==> config.mk <==
export PLATFORM = asap7
export DESIGN_NAME = button_conditioner
export DESIGN_NICKNAME = d
export VERILOG_FILES = /design/src/rtl/button_conditioner.sv
export SDC_FILE = /design/constraint.sdc
export NUM_CORES = 1
export LEC_CHECK = 0
export BUFFER_PORTS_ARGS = -buffer_cell BUFx2_ASAP7_75t_R
export CELL_PAD_IN_SITES_DETAIL_PLACEMENT = 1
export CELL_PAD_IN_SITES_GLOBAL_PLACEMENT = 1
export CORE_UTILIZATION = 50
export CORNER = WC
export CTS_CLUSTER_SIZE = 16
export DETAILED_ROUTE_END_ITERATION = 8
export GPL_ROUTABILITY_DRIVEN = 0
export HOLD_SLACK_MARGIN = 15.0
export PLACE_DENSITY_LB_ADDON = 0.15
export SLEW_MARGIN = 25
export SYNTH_ARGS = -nofsm -noshare
export SYNTH_HDL_FRONTEND = slang
export SYNTH_SLANG_ARGS = --single-unit
==> constraint.sdc <==
# times in ps, capacitances in fF
create_clock -name clk_clk -period 700 [get_ports clk_clk]
set_input_delay 70 -clock clk_clk [delete_from_list [all_inputs] [get_ports clk_clk]]
set_output_delay 70 -clock clk_clk [all_outputs]
set_load 5 [all_outputs]
==> src/rtl/button_conditioner.sv <==
// button_conditioner
// Per-key conditioner for active-low push buttons: two-flop synchroniser,
// debounce, clean level to the PIO, and a small per-key FSM that produces
// press/release strobes, a long-press level and auto-repeat strobes.
// Keys are fully independent; each one is an identical slice of the generate loop.
module button_conditioner #(
    parameter int NUM_BUTTONS     = 4,
    parameter int DEBOUNCE_CYCLES = 1000000,
    parameter int HOLD_CYCLES     = 25000000,
    parameter int REPEAT_CYCLES   = 10000000
) (
    input  logic                   clk_clk,
    input  logic                   reset_reset_n,
    input  logic [NUM_BUTTONS-1:0] raw_keys,
    output logic [NUM_BUTTONS-1:0] buttons_export,
    output logic [NUM_BUTTONS-1:0] press_pulse,
    output logic [NUM_BUTTONS-1:0] release_pulse,
    output logic [NUM_BUTTONS-1:0] long_press,
    output logic [NUM_BUTTONS-1:0] repeat_pulse
);

    // Counter widths; a parameter of 1 still needs a 1-bit counter.
    localparam int DB_W   = (DEBOUNCE_CYCLES > 1) ? $clog2(DEBOUNCE_CYCLES) : 1;
    localparam int HOLD_W = (HOLD_CYCLES > 1)     ? $clog2(HOLD_CYCLES)     : 1;
    localparam int REP_W  = (REPEAT_CYCLES > 1)   ? $clog2(REPEAT_CYCLES)   : 1;

    // Terminal counts; counters stop at these by explicit compare, never wrap.
    localparam logic [DB_W-1:0]   DB_LAST   = DB_W'(DEBOUNCE_CYCLES - 1);
    localparam logic [HOLD_W-1:0] HOLD_LAST = HOLD_W'(HOLD_CYCLES - 1);
    localparam logic [REP_W-1:0]  REP_LAST  = REP_W'(REPEAT_CYCLES - 1);

    // Per-key FSM encoding. The current state of key k is visible
    // hierarchically as g_key[k].state for checkers and waveform debug.
    typedef enum logic [1:0] {
        KEY_RELEASED = 2'd0,
        KEY_PRESSED  = 2'd1,
        KEY_HELD     = 2'd2
    } key_state_t;

    for (genvar k = 0; k < NUM_BUTTONS; k++) begin : g_key

        logic              sync1;
        logic              sync2;
        logic              stable;
        logic              stable_d;
        logic [DB_W-1:0]   db_cnt;

        key_state_t        state;
        key_state_t        state_nxt;
        logic [HOLD_W-1:0] hold_cnt;
        logic [HOLD_W-1:0] hold_cnt_nxt;
        logic [REP_W-1:0]  rep_cnt;
        logic [REP_W-1:0]  rep_cnt_nxt;

        logic              press_q;
        logic              release_q;
        logic              long_q;
        logic              repeat_q;
        logic              press_nxt;
        logic              release_nxt;
        logic              long_nxt;
        logic              repeat_nxt;

        // Edges of the debounced level (active-low: falling = press).
        logic              fell;
        logic              rose;

        assign fell = stable_d & ~stable;
        assign rose = ~stable_d & stable;

        // Bring the asynchronous pin into the clock domain; idle level is released (1).
        always_ff @(posedge clk_clk or negedge reset_reset_n) begin
            if (!reset_reset_n) begin
                sync1 <= 1'b1;
                sync2 <= 1'b1;
            end else begin
                sync1 <= raw_keys[k];
                sync2 <= sync1;
            end
        end

        // Accept a new level only after it has differed from stable for
        // DEBOUNCE_CYCLES consecutive cycles; any return clears the count.
        always_ff @(posedge clk_clk or negedge reset_reset_n) begin
            if (!reset_reset_n) begin
                db_cnt   <= '0;
                stable   <= 1'b1;
                stable_d <= 1'b1;
            end else begin
                stable_d <= stable;
                if (sync2 == stable) begin
                    db_cnt <= '0;
                end else if (db_cnt == DB_LAST) begin
                    stable <= sync2;
                    db_cnt <= '0;
                end else begin
                    db_cnt <= db_cnt + 1'b1;
                end
            end
        end

        // FSM state register together with its counters and registered outputs.
        always_ff @(posedge clk_clk or negedge reset_reset_n) begin
            if (!reset_reset_n) begin
                state     <= KEY_RELEASED;
                hold_cnt  <= '0;
                rep_cnt   <= '0;
                press_q   <= 1'b0;
                release_q <= 1'b0;
                long_q    <= 1'b0;
                repeat_q  <= 1'b0;
            end else begin
                state     <= state_nxt;
                hold_cnt  <= hold_cnt_nxt;
                rep_cnt   <= rep_cnt_nxt;
                press_q   <= press_nxt;
                release_q <= release_nxt;
                long_q    <= long_nxt;
                repeat_q  <= repeat_nxt;
            end
        end

        // Next-state logic: release always wins over a coincident hold/repeat terminal.
        always_comb begin
            state_nxt = state;
            case (state)
                KEY_RELEASED: begin
                    if (fell) state_nxt = KEY_PRESSED;
                end
                KEY_PRESSED: begin
                    if (rose)                       state_nxt = KEY_RELEASED;
                    else if (hold_cnt == HOLD_LAST) state_nxt = KEY_HELD;
                end
                KEY_HELD: begin
                    if (rose) state_nxt = KEY_RELEASED;
                end
                default: state_nxt = KEY_RELEASED;
            endcase
        end

        // Output and counter next values, registered by the state register above.
        always_comb begin
            press_nxt    = 1'b0;
            release_nxt  = 1'b0;
            repeat_nxt   = 1'b0;
            long_nxt     = long_q;
            hold_cnt_nxt = hold_cnt;
            rep_cnt_nxt  = rep_cnt;
            case (state)
                KEY_RELEASED: begin
                    long_nxt = 1'b0;
                    if (fell) begin
                        press_nxt    = 1'b1;
                        hold_cnt_nxt = '0;
                    end
                end
                KEY_PRESSED: begin
                    if (rose) begin
                        release_nxt = 1'b1;
                    end else if (hold_cnt == HOLD_LAST) begin
                        long_nxt    = 1'b1;
                        repeat_nxt  = 1'b1;
                        rep_cnt_nxt = '0;
                    end else begin
                        hold_cnt_nxt = hold_cnt + 1'b1;
                    end
                end
                KEY_HELD: begin
                    if (rose) begin
                        long_nxt    = 1'b0;
                        release_nxt = 1'b1;
                    end else if (rep_cnt == REP_LAST) begin
                        repeat_nxt  = 1'b1;
                        rep_cnt_nxt = '0;
                    end else begin
                        rep_cnt_nxt = rep_cnt + 1'b1;
                    end
                end
                default: begin
                    long_nxt = 1'b0;
                end
            endcase
        end

        assign buttons_export[k] = stable;
        assign press_pulse[k]    = press_q;
        assign release_pulse[k]  = release_q;
        assign long_press[k]     = long_q;
        assign repeat_pulse[k]   = repeat_q;

    end : g_key

endmodule

# ---- After elaboration in Yosys (flattened, before gate mapping)
# Index checks and enable logic that the tools add are counted.
dict set report word_totals {
  ff_bits 316
  in_bits 6
  output_inout_bits 20
  wordCells 284
}
dict set report classes {
  add_sub_neg 12
  n_eq_ne 52
  mux 116
  bitwise_logic 20
  reduce_logical 36
}
# op count
set ops {}
lappend ops {{$mux 24} 16}
lappend ops {{$mux 25} 12}
lappend ops {{$pmux 25 s2} 4}
lappend ops {{$pmux 24 s2} 4}
lappend ops {{$mux 20} 8}
lappend ops {{$add 25x1->25 const B} 4}
lappend ops {{$eq 25x25->1 const B} 4}
lappend ops {{$add 24x1->24 const B} 4}
lappend ops {{$eq 24x24->1 const B} 4}
lappend ops {{$add 20x1->20 const B} 4}
lappend ops {{$eq 20x20->1 const B} 4}
lappend ops {{$ne 2x2->1 const B} 24}
lappend ops {{$mux 1} 44}
lappend ops {{$mux 2} 16}
lappend ops {{$reduce_and 4->1} 8}
lappend ops {{$pmux 2 s3} 4}
lappend ops {{$reduce_and 3->1} 8}
lappend ops {{$pmux 1 s2} 8}
lappend ops {{$reduce_bool 2->1} 8}
lappend ops {{$ne 3x3->1 const B} 4}
lappend ops {{$not 1->1} 12}
lappend ops {{$and 1x1->1} 8}
lappend ops {{$eq 2x1->1 const B} 4}
lappend ops {{$eq 2x2->1 const B} 4}
lappend ops {{other kinds (4)} 16}

# ---- Logic depth before layout (Yosys ltp)
# Gate-level depths: netlist (run 1).
dict set report depth {
  depth_word 4
  ltp_mapped 11
  depth_no_buf 8
}

# ---- Worst setup path before layout (run 1)
# Ideal clock, no wire load.
dict set report synth_timing {
  path_kind {register -> register}
  from {register g_key[1].db_cnt[0]}
  to {register g_key[1].db_cnt[19]}
  setup_ps 33.2
  arrival_time_ps 622.0
  t_required_ps 666.8
  path_slack_ps 44.8
  path_stages_with_launch 8
  n_path_buf 0
  period_less_slack_ps 655.2
  path_cell_list {DFFASRHQNx1 OR5x2 OR5x2 OR4x2 OR5x2 OR4x1 XNOR2x1 AND2x4}
}
dict set report synth_via {
  elab_chain_len 3
  word_cells_on_any_way 4
  classes_between {add/sub: 1; eq/ne: 1; mux: 2}
}
# element line
set synth_lines {}
lappend synth_lines {{from (decl)} 46} ;# logic [DB_W-1:0] db_cnt;
lappend synth_lines {{from (signal assigned)} 97} ;# db_cnt <= db_cnt + 1'b1;
lappend synth_lines {{$add 20x1->20 or $eq 20x20->1 (tied branches)} {97, 93}}
lappend synth_lines {{$mux 20 *} 93} ;# end else if (db_cnt == DB_LAST) begin
lappend synth_lines {{$mux 20 *} 91} ;# if (sync2 == stable) begin
# Every way passes the cells marked *; elsewhere a longest branch is shown, timed or not.
# A chain may end at the register's enable or synchronous reset.

# ---- Final worst setup path (run 1)
dict set report layout_timing {
  from {register g_key[1].db_cnt[3]}
  to {register g_key[1].db_cnt[19]}
}
# The elaborated chain is that of the path after synthesis.

==> results.md, run 1 <==
- Pre-CTS setup slack: approximately 46 ps
- Syn Inst Count: between 1500 and 2000
- Drt first-iter violations: between 500 and 600
- M4 Use GR: under 10%
- Ys Warns: 1
- Dpl cells: about 2000
- Main synth FF type: DFFASRHQNx1
- Pre-antenna DRT Iters: 4
- Diodes inserted: 0
- CP top delay family: simple AND/OR/NAND/NOR gates
- CP max stage cell: OR5x2
- Sequential Area: about 120 sq um
- Max-slew violations: 0
- Switching power: approximately 160 uW
- Largest net degree at the start of global routing: just under 70
- Status: complete, no violations
- Die W: between 20 and 25 microns
- Internal power: 403 uW
- CP required: around 800 ps
- Setup violators final: 0
- Final-layout fill cell count: between 3000 and 4000
- DR vias/cell: 7.40
- DP HPWL: between 2000 and 3000 microns
- Final TNS setup: 0 ps
- Fraction of layout cells with a size suffix above 1: between 10% and 20%
- Adder-cell share of the synthesized area: 0%
- Type of the worst setup path: reg -> reg
- Final setup margin: around 40 ps
- Simple-Gate Fraction of Synth Area: between 20% and 30%
- XOR/XNOR Fraction of Synth Area: under 10%
- Clk pin slew, worst setup/hold paths: between 15 and 20 ps
- Clock share of power: 53.7%
- Sequential element share of the synthesized area: 50.7%
- Core Region: 469 sq um
- Total I/O pin count: 26
- Switching share of total power: between 20% and 30%
- Crit-path max FO: 6
- Worst Path Buf+Inv: 0
- Port bufs: 25
- Final cell count without fillers: around 2000
- Combinational share of power: between 5 and 6%
- Hold WC Path Type: in -> reg
- Max_cap viols: 0
- Vias: between 15000 and 20000
- Starting Density: 50.4%
- Routed Antenna Nets: 0
- WL per Instance: 2.03 microns
- Cell mode on critical path: OR5x2
- CTS root buf: BUFx8
- Mean Syn Cell Area: roughly 0.15 sq um
- Fin crit share: between 90% and 100%
- First-pass GRT wire length: between 6000 and 7000 microns
- CTS tree: built
- Fin Hold WS: approximately 46 ps
- Synth cell types: 35
- Post-Syn Area: ~240 sq um
- Site Rows: 80
- Max Root-Sink Buffers: 3
- CTS Hold Buffers Added: 20
- Worst vdd ir: between 2 and 2.5 mV
- Crit start category: flop
- DIE AREA: ~560 sq um
- Skew-Pair Late Insertion Delay: roughly 130 ps
- Final Hold Fails: 0
- Total grt overflow: 0
- Vias in the first global route: between 10000 and 15000
- Post-CTS Setup Bufs: 0
- Largest family of logic cells by synthesized area: simple AND/OR/NAND/NOR gates
- CTS sink count: about 320
- Synthesized flop and latch total: 316
- Fin nets: around 1900
- Worst clock skew: roughly 15 ps
- PD cells: 2190 nW/um^2
- M2 Resource Use GR: between 20% and 30%
- Min cycle time layout: between 600 and 700 ps
- Drt drc: 0
- Area of the multi-input gates: ~100 sq um
- H-tree levels: 1
- Critical Path Max Stage Delay: approximately 110 ps
- Layer with the highest usage: M2
- Global-route M3 utilization: a little under a fifth
- Sequential share of power: between 40% and 50%
- Leak: approximately 2.7 uW
- RSZ-0062 raised after global routing: false
- CTS Buf Count: 23
- Slew @ Worst Pin: 193 ps
- Ys async rst share: between 90% and 100%
- Fmax: around 1.5 GHz
- Slew headroom: 39.7%
- Post-Route WL: 4130 microns
- Vert. Die Dim: 23.7 microns
- Crit path cell chain: OR5x2 > OR5x2 > OR4x2 > OR5x2 > OR4x1 > XNOR2x1 > AND2x4
- Area growth syn-to-layout: 10.3%
- Worst Path Arrival: roughly 760 ps
- GRT Overall Usage: 8.88%
- Post-synthesis compound-gate area fraction: 10.5%
- Worst Setup End Kind: flop
## cell usage after synthesis (3+ instances only)
library cell | n | area share (%)
OR2x2 | 49 | 1.8
OR4x1 | 91 | 3.9
AND3x1 | 155 | 5.7
AOI211x1 | 3 | 0.22
AO211x2 | 4 | 0.39
XOR2x2 | 60 | 4.1
DFFASRHQNx1 | 316 | 51
AOI21x1 | 17 | 0.84
NAND3x1 | 3 | 0.20
OA21x2 | 22 | 0.95
NOR2x1 | 31 | 1.1
INVx1 | 139 | 2.6
XNOR2x2 | 17 | 1.2
OA211x2 | 34 | 1.7
BUFx2 | 93 | 2.9
AND5x1 | 8 | 0.39
OAI21x1 | 96 | 4.7
AND4x1 | 26 | 1.1
NOR3x1 | 4 | 0.27
OR5x1 | 39 | 1.9
AND2x2 | 80 | 3.0
NAND2x1 | 96 | 3.6
OR3x1 | 122 | 4.5
OR5x2 | 4 | 0.22
AO21x1 | 34 | 1.3
## power groups by stage
stage          Clock [uW]  Combinational, uW  Sequential (uW)
6_report              306               29.0              235
4_1_cts               312               28.7              235
5_1_grt               325               31.6              235
3_5_place_dp            0               26.8              240
3_3_place_gp            0               26.7              240
2_1_floorplan           0               16.3              240
## worst min-delay path, cell delays in order
cell,delay [ps]
BUFx2,23
BUFx2,26
BUFx2,26
BUFx2,26
BUFx2,26
## layer usage
layer,wire length [microns],vias up
M1,-,5683
M2,1690,8799
M3,2160,494
M4,215,45
M5,61,0
M6,0,0
M7,0,-
## cell families after synthesis
| logic type | after synthesis |
|---|---|
| AND/OR/NAND/NOR | 713 |
| XOR/XNOR | 78 |
| buffers and inverters | 232 |
| other | 1 |
| AO/OA/AOI/OAI | 215 |
| flip-flops | 316 |
## final cells by class
| cell class | instances | share of cell area [%] |
|---|---|---|
| Clock buffer | 23 | 2.66 |
| Clock inverter | 1 | 0.0280 |
| Inverter | 139 | 2.33 |
| Multi-Input combinational cell | 1006 | 39.8 |
| Sequential cell | 316 | 46.0 |
| Tap cell | 160 | 1.79 |
| Tie cell | 316 | 5.31 |
| Timing Repair Buffer | 70 | 2.13 |
## metrics by stage
| stage | utilization, % | total power, uW | instance area (sq um) |
|---|---|---|---|
| final | 55.6 | 570 | 260 |
| after global routing | 55.6 | 591 | 260 |
| after CTS | 55.5 | 575 | 260 |
| after detailed placement | 53.7 | 267 | 252 |
| after global placement | 53.7 | 267 | 252 |
| after floorplan | - | 256 | 250 |
## cell usage in the layout (no fill, tap or decap), types with 2 or more instances in the layout
master,Yosys,layout
INVx1,139,139
BUFx16f,0,20
XOR2x2,60,60
OR3x1,122,122
BUFx6f,0,2
AO211x2,4,4
OR2x2,49,49
AND3x1,155,155
OR2x4,2,2
NAND2x1,96,96
AO21x1,34,34
OR5x1,39,39
NOR2x1,31,31
AND4x1,26,26
OR5x2,4,4
BUFx5,0,2
XNOR2x2,17,17
AND5x1,8,8
AND2x2,80,80
OA211x2,34,34
NAND3x1,3,3
AOI221x1,2,2
OAI21x1,96,96
AOI21x1,17,17
AOI211x1,3,3
OR4x1,91,91
NOR3x1,4,4
BUFx8,0,5
OA21x2,22,22
BUFx2,93,64
DFFASRHQNx1,316,316
TIEHIx1,1,316
## registers in the layout (all words and copies together), names as in the netlist
register	cells
g_key.db_cnt	80
g_key.hold_cnt	100
g_key.long_q	4
g_key.press_q	4
g_key.release_q	4
g_key.rep_cnt	96
g_key.repeat_q	4
g_key.stable	4
g_key.stable_d	4
g_key.state	8
g_key.sync1	4
g_key.sync2	4
## worst paths after layout
kind	cells past startpoint	to	slack, ps	start
min in group asynchronous	5	g_key[3].stable$_DFFE_PN1P_	54	reset_reset_n
min	5	g_key[0].sync1$_DFF_PN1_	46	raw_keys[0]
max	7	g_key[1].db_cnt[19]$_DFF_PN0_	40	g_key[1].db_cnt[3]$_DFF_PN0_
max in group asynchronous	5	g_key[1].sync2$_DFF_PN1_	513	reset_reset_n
max reg2reg	7	g_key[1].db_cnt[19]$_DFF_PN0_	40	g_key[1].db_cnt[3]$_DFF_PN0_
min reg2reg	1	g_key[3].sync2$_DFF_PN1_	67	g_key[3].sync1$_DFF_PN1_
No activity file was read; power rests on OpenSTA's default activity.
==> run 2, diff against run 1 <==
CELL_PAD_IN_SITES_DETAIL_PLACEMENT = default   (was 1)
CELL_PAD_IN_SITES_GLOBAL_PLACEMENT = default   (was 1)
==> run 2 against run 1 <==
Worst setup slack lost 2.9 ps. Register-to-register slack worse by 3 ps. Worst hold slack better by 0.79 ps. Critical path depth unchanged. Flip-flop and latch count unchanged. Cell count barely moved. Largest power group unchanged. Combinational power is 2% lower. Count of clock-buffer cells in the layout is 2 higher. Sequential share of layout area about the same.
==> results.md, run 2 (synthesis results as in run 1) <==
- Critical Path Max Stage Delay: ~110 ps
- DP HPWL: roughly 2500 microns
- Vias in the first global route: about 14000
- RSZ-0062 raised after global routing: false
- Hold WC Path Type: in -> reg
- WL per Instance: around 1.8 microns
- Drt drc: 0
- Slew headroom: between 20 and 25%
- Worst clock skew: ~13 ps
- Pre-antenna DRT Iters: 4
- Diodes inserted: 0
- Fraction of layout cells with a size suffix above 1: 19.7%
- Leak: approximately 2.7 uW
- CTS tree: built
- Min cycle time layout: around 660 ps
- DIE AREA: about 560 sq um
- Fin nets: around 1900
- Most frequent cells in the layout: DFFASRHQNx1, TIEHIx1, AND3x1
- Largest reg by FF count: g_key.hold_cnt
- GRT Overall Usage: 7.94%
- Area growth syn-to-layout: 10.3%
- Max_cap viols: 0
- Max-slew violations: 0
- Max Root-Sink Buffers: 3
- Crit path cell chain: OR5x2 > OR5x2 > OR4x2 > OR5x2 > OR4x1 > XNOR2x1 > AND2x4
- DR vias/cell: around 7.3
- WL M2: 1560 microns
- Worst Setup End Kind: flop
- Final setup margin: about 37 ps
- Largest register FFs: 100
- Final-layout fill cell count: roughly 2500
- Final Hold Fails: 0
- M3 routed WL: between 1500 and 2000 microns
- Core Region: about 470 sq um
- Routed Antenna Nets: 0
- Pre-CTS setup slack: 45.5 ps
- CTS Buf Count: 23
- PD cells: between 2000 and 2500 nW/um^2
- Clk pin slew, worst setup/hold paths: about 19 ps
- Total grt overflow: 0
- First-pass GRT wire length: 6260 microns
- Slew @ Worst Pin: between 200 and 250 ps
- Status: complete, no violations
- Worst Path Arrival: between 700 and 800 ps
- Crit-path max FO: 6
- Largest regs: g_key.hold_cnt (100), g_key.rep_cnt (96), g_key.db_cnt (80)
- Cell mode on critical path: OR5x2
- Fmax: between 1.5 and 2 GHz
- Total I/O pin count: 26
- Crit start category: flop
- Site Rows: 80
- Post-Route WL: about 3700 microns
- Setup violators final: 0
- CP required: around 800 ps
- Drt first-iter violations: around 420
- Skew-Pair Late Insertion Delay: ~130 ps
- H-tree levels: 1
- Starting Density: between 50% and 60%
- Largest net degree at the start of global routing: 73
- CP max stage cell: OR5x2
- Vias: approximately 15000
- Type of the worst setup path: reg -> reg
- Fin crit share: between 90% and 100%
- Port bufs: 25
- CTS sink count: between 300 and 400
- M4 wire len: about 210 microns
- Final TNS setup: 0 ps
- Die W: around 24 microns
- Vert. Die Dim: ~24 microns
- CTS root buf: BUFx8
- Worst vdd ir: 2.28 mV
==> run 2: cell count changes in the layout (fill, tap and decap cells not counted) <==
cell    change
BUFx10      +1
BUFx2       -3
BUFx3       +1
BUFx5       +1
INVx3       -1
==> run 2: report_power, final <==
part	switching, uW	internal (uW)
clock	138	170
combinational	20.9	5.67
sequential	1.72	233
total	161	408
==> run 2: final cells by class <==
type / instances / area, sq um / share of cell area, %
well taps: 160 / 4.67 / 1.79
flip-flops and latches: 316 / 120 / 46.0
inverters: 139 / 6.08 / 2.33
repair buffers: 68 / 5.45 / 2.09
clock buffers: 25 / 7.22 / 2.77
tie cells: 316 / 13.8 / 5.30
multi-input cells: 1006 / 104 / 39.7
==> run 2: per-layer routing <==
layer	share of wire (%)	vias up	GRT usage (%)
M1	-	5680	-
M2	42	8584	20.0
M3	50	516	16.5
M4	5.7	46	1.30
M5	1.8	0	1.15
M6	0	0	0
M7	0	-	0
==> run 2: worst max-delay path: cells and delay by family (launching register included) <==
kind	cells	cell delay [ps]
xor+xnor	1	24
simple gates	6	503
flops	1	101
==> run 2: final timing paths <==
path	from	to	slack (ps)	cells after the start
worst min register to register	g_key[1].sync1$_DFF_PN1_	g_key[1].sync2$_DFF_PN1_	72	1
min in group asynchronous	reset_reset_n	g_key[0].sync2$_DFF_PN1_	53	5
worst max register to register	g_key[1].db_cnt[3]$_DFF_PN0_	g_key[1].db_cnt[19]$_DFF_PN0_	37	7
worst min-delay path	raw_keys[3]	g_key[3].sync1$_DFF_PN1_	46	5
worst max-delay path	g_key[1].db_cnt[3]$_DFF_PN0_	g_key[1].db_cnt[19]$_DFF_PN0_	37	7
max in group asynchronous	reset_reset_n	g_key[1].sync1$_DFF_PN1_	534	5
==> run 2: through the flow <==
step                util (%)  area [sq um]  power (uW)  std cells  hold slack, ps
finish                  55.6           261         572       2030            46.5
global route            55.6           261         594       2030            38.0
CTS                     55.6           261         579       2029            16.3
detailed placement      53.7           252         267       1984            70.2
global placement        53.7           252         266       1984            73.6
floorplan                  -           250         256       1870            27.2
==> run 2: what timing repair did <==
| item | CTS | global route |
|---|---|---|
| setup buffers | 0 | 0 |
| hold buffers | 20 | 1 |
| hold endpoints to repair | 72 | 1 |
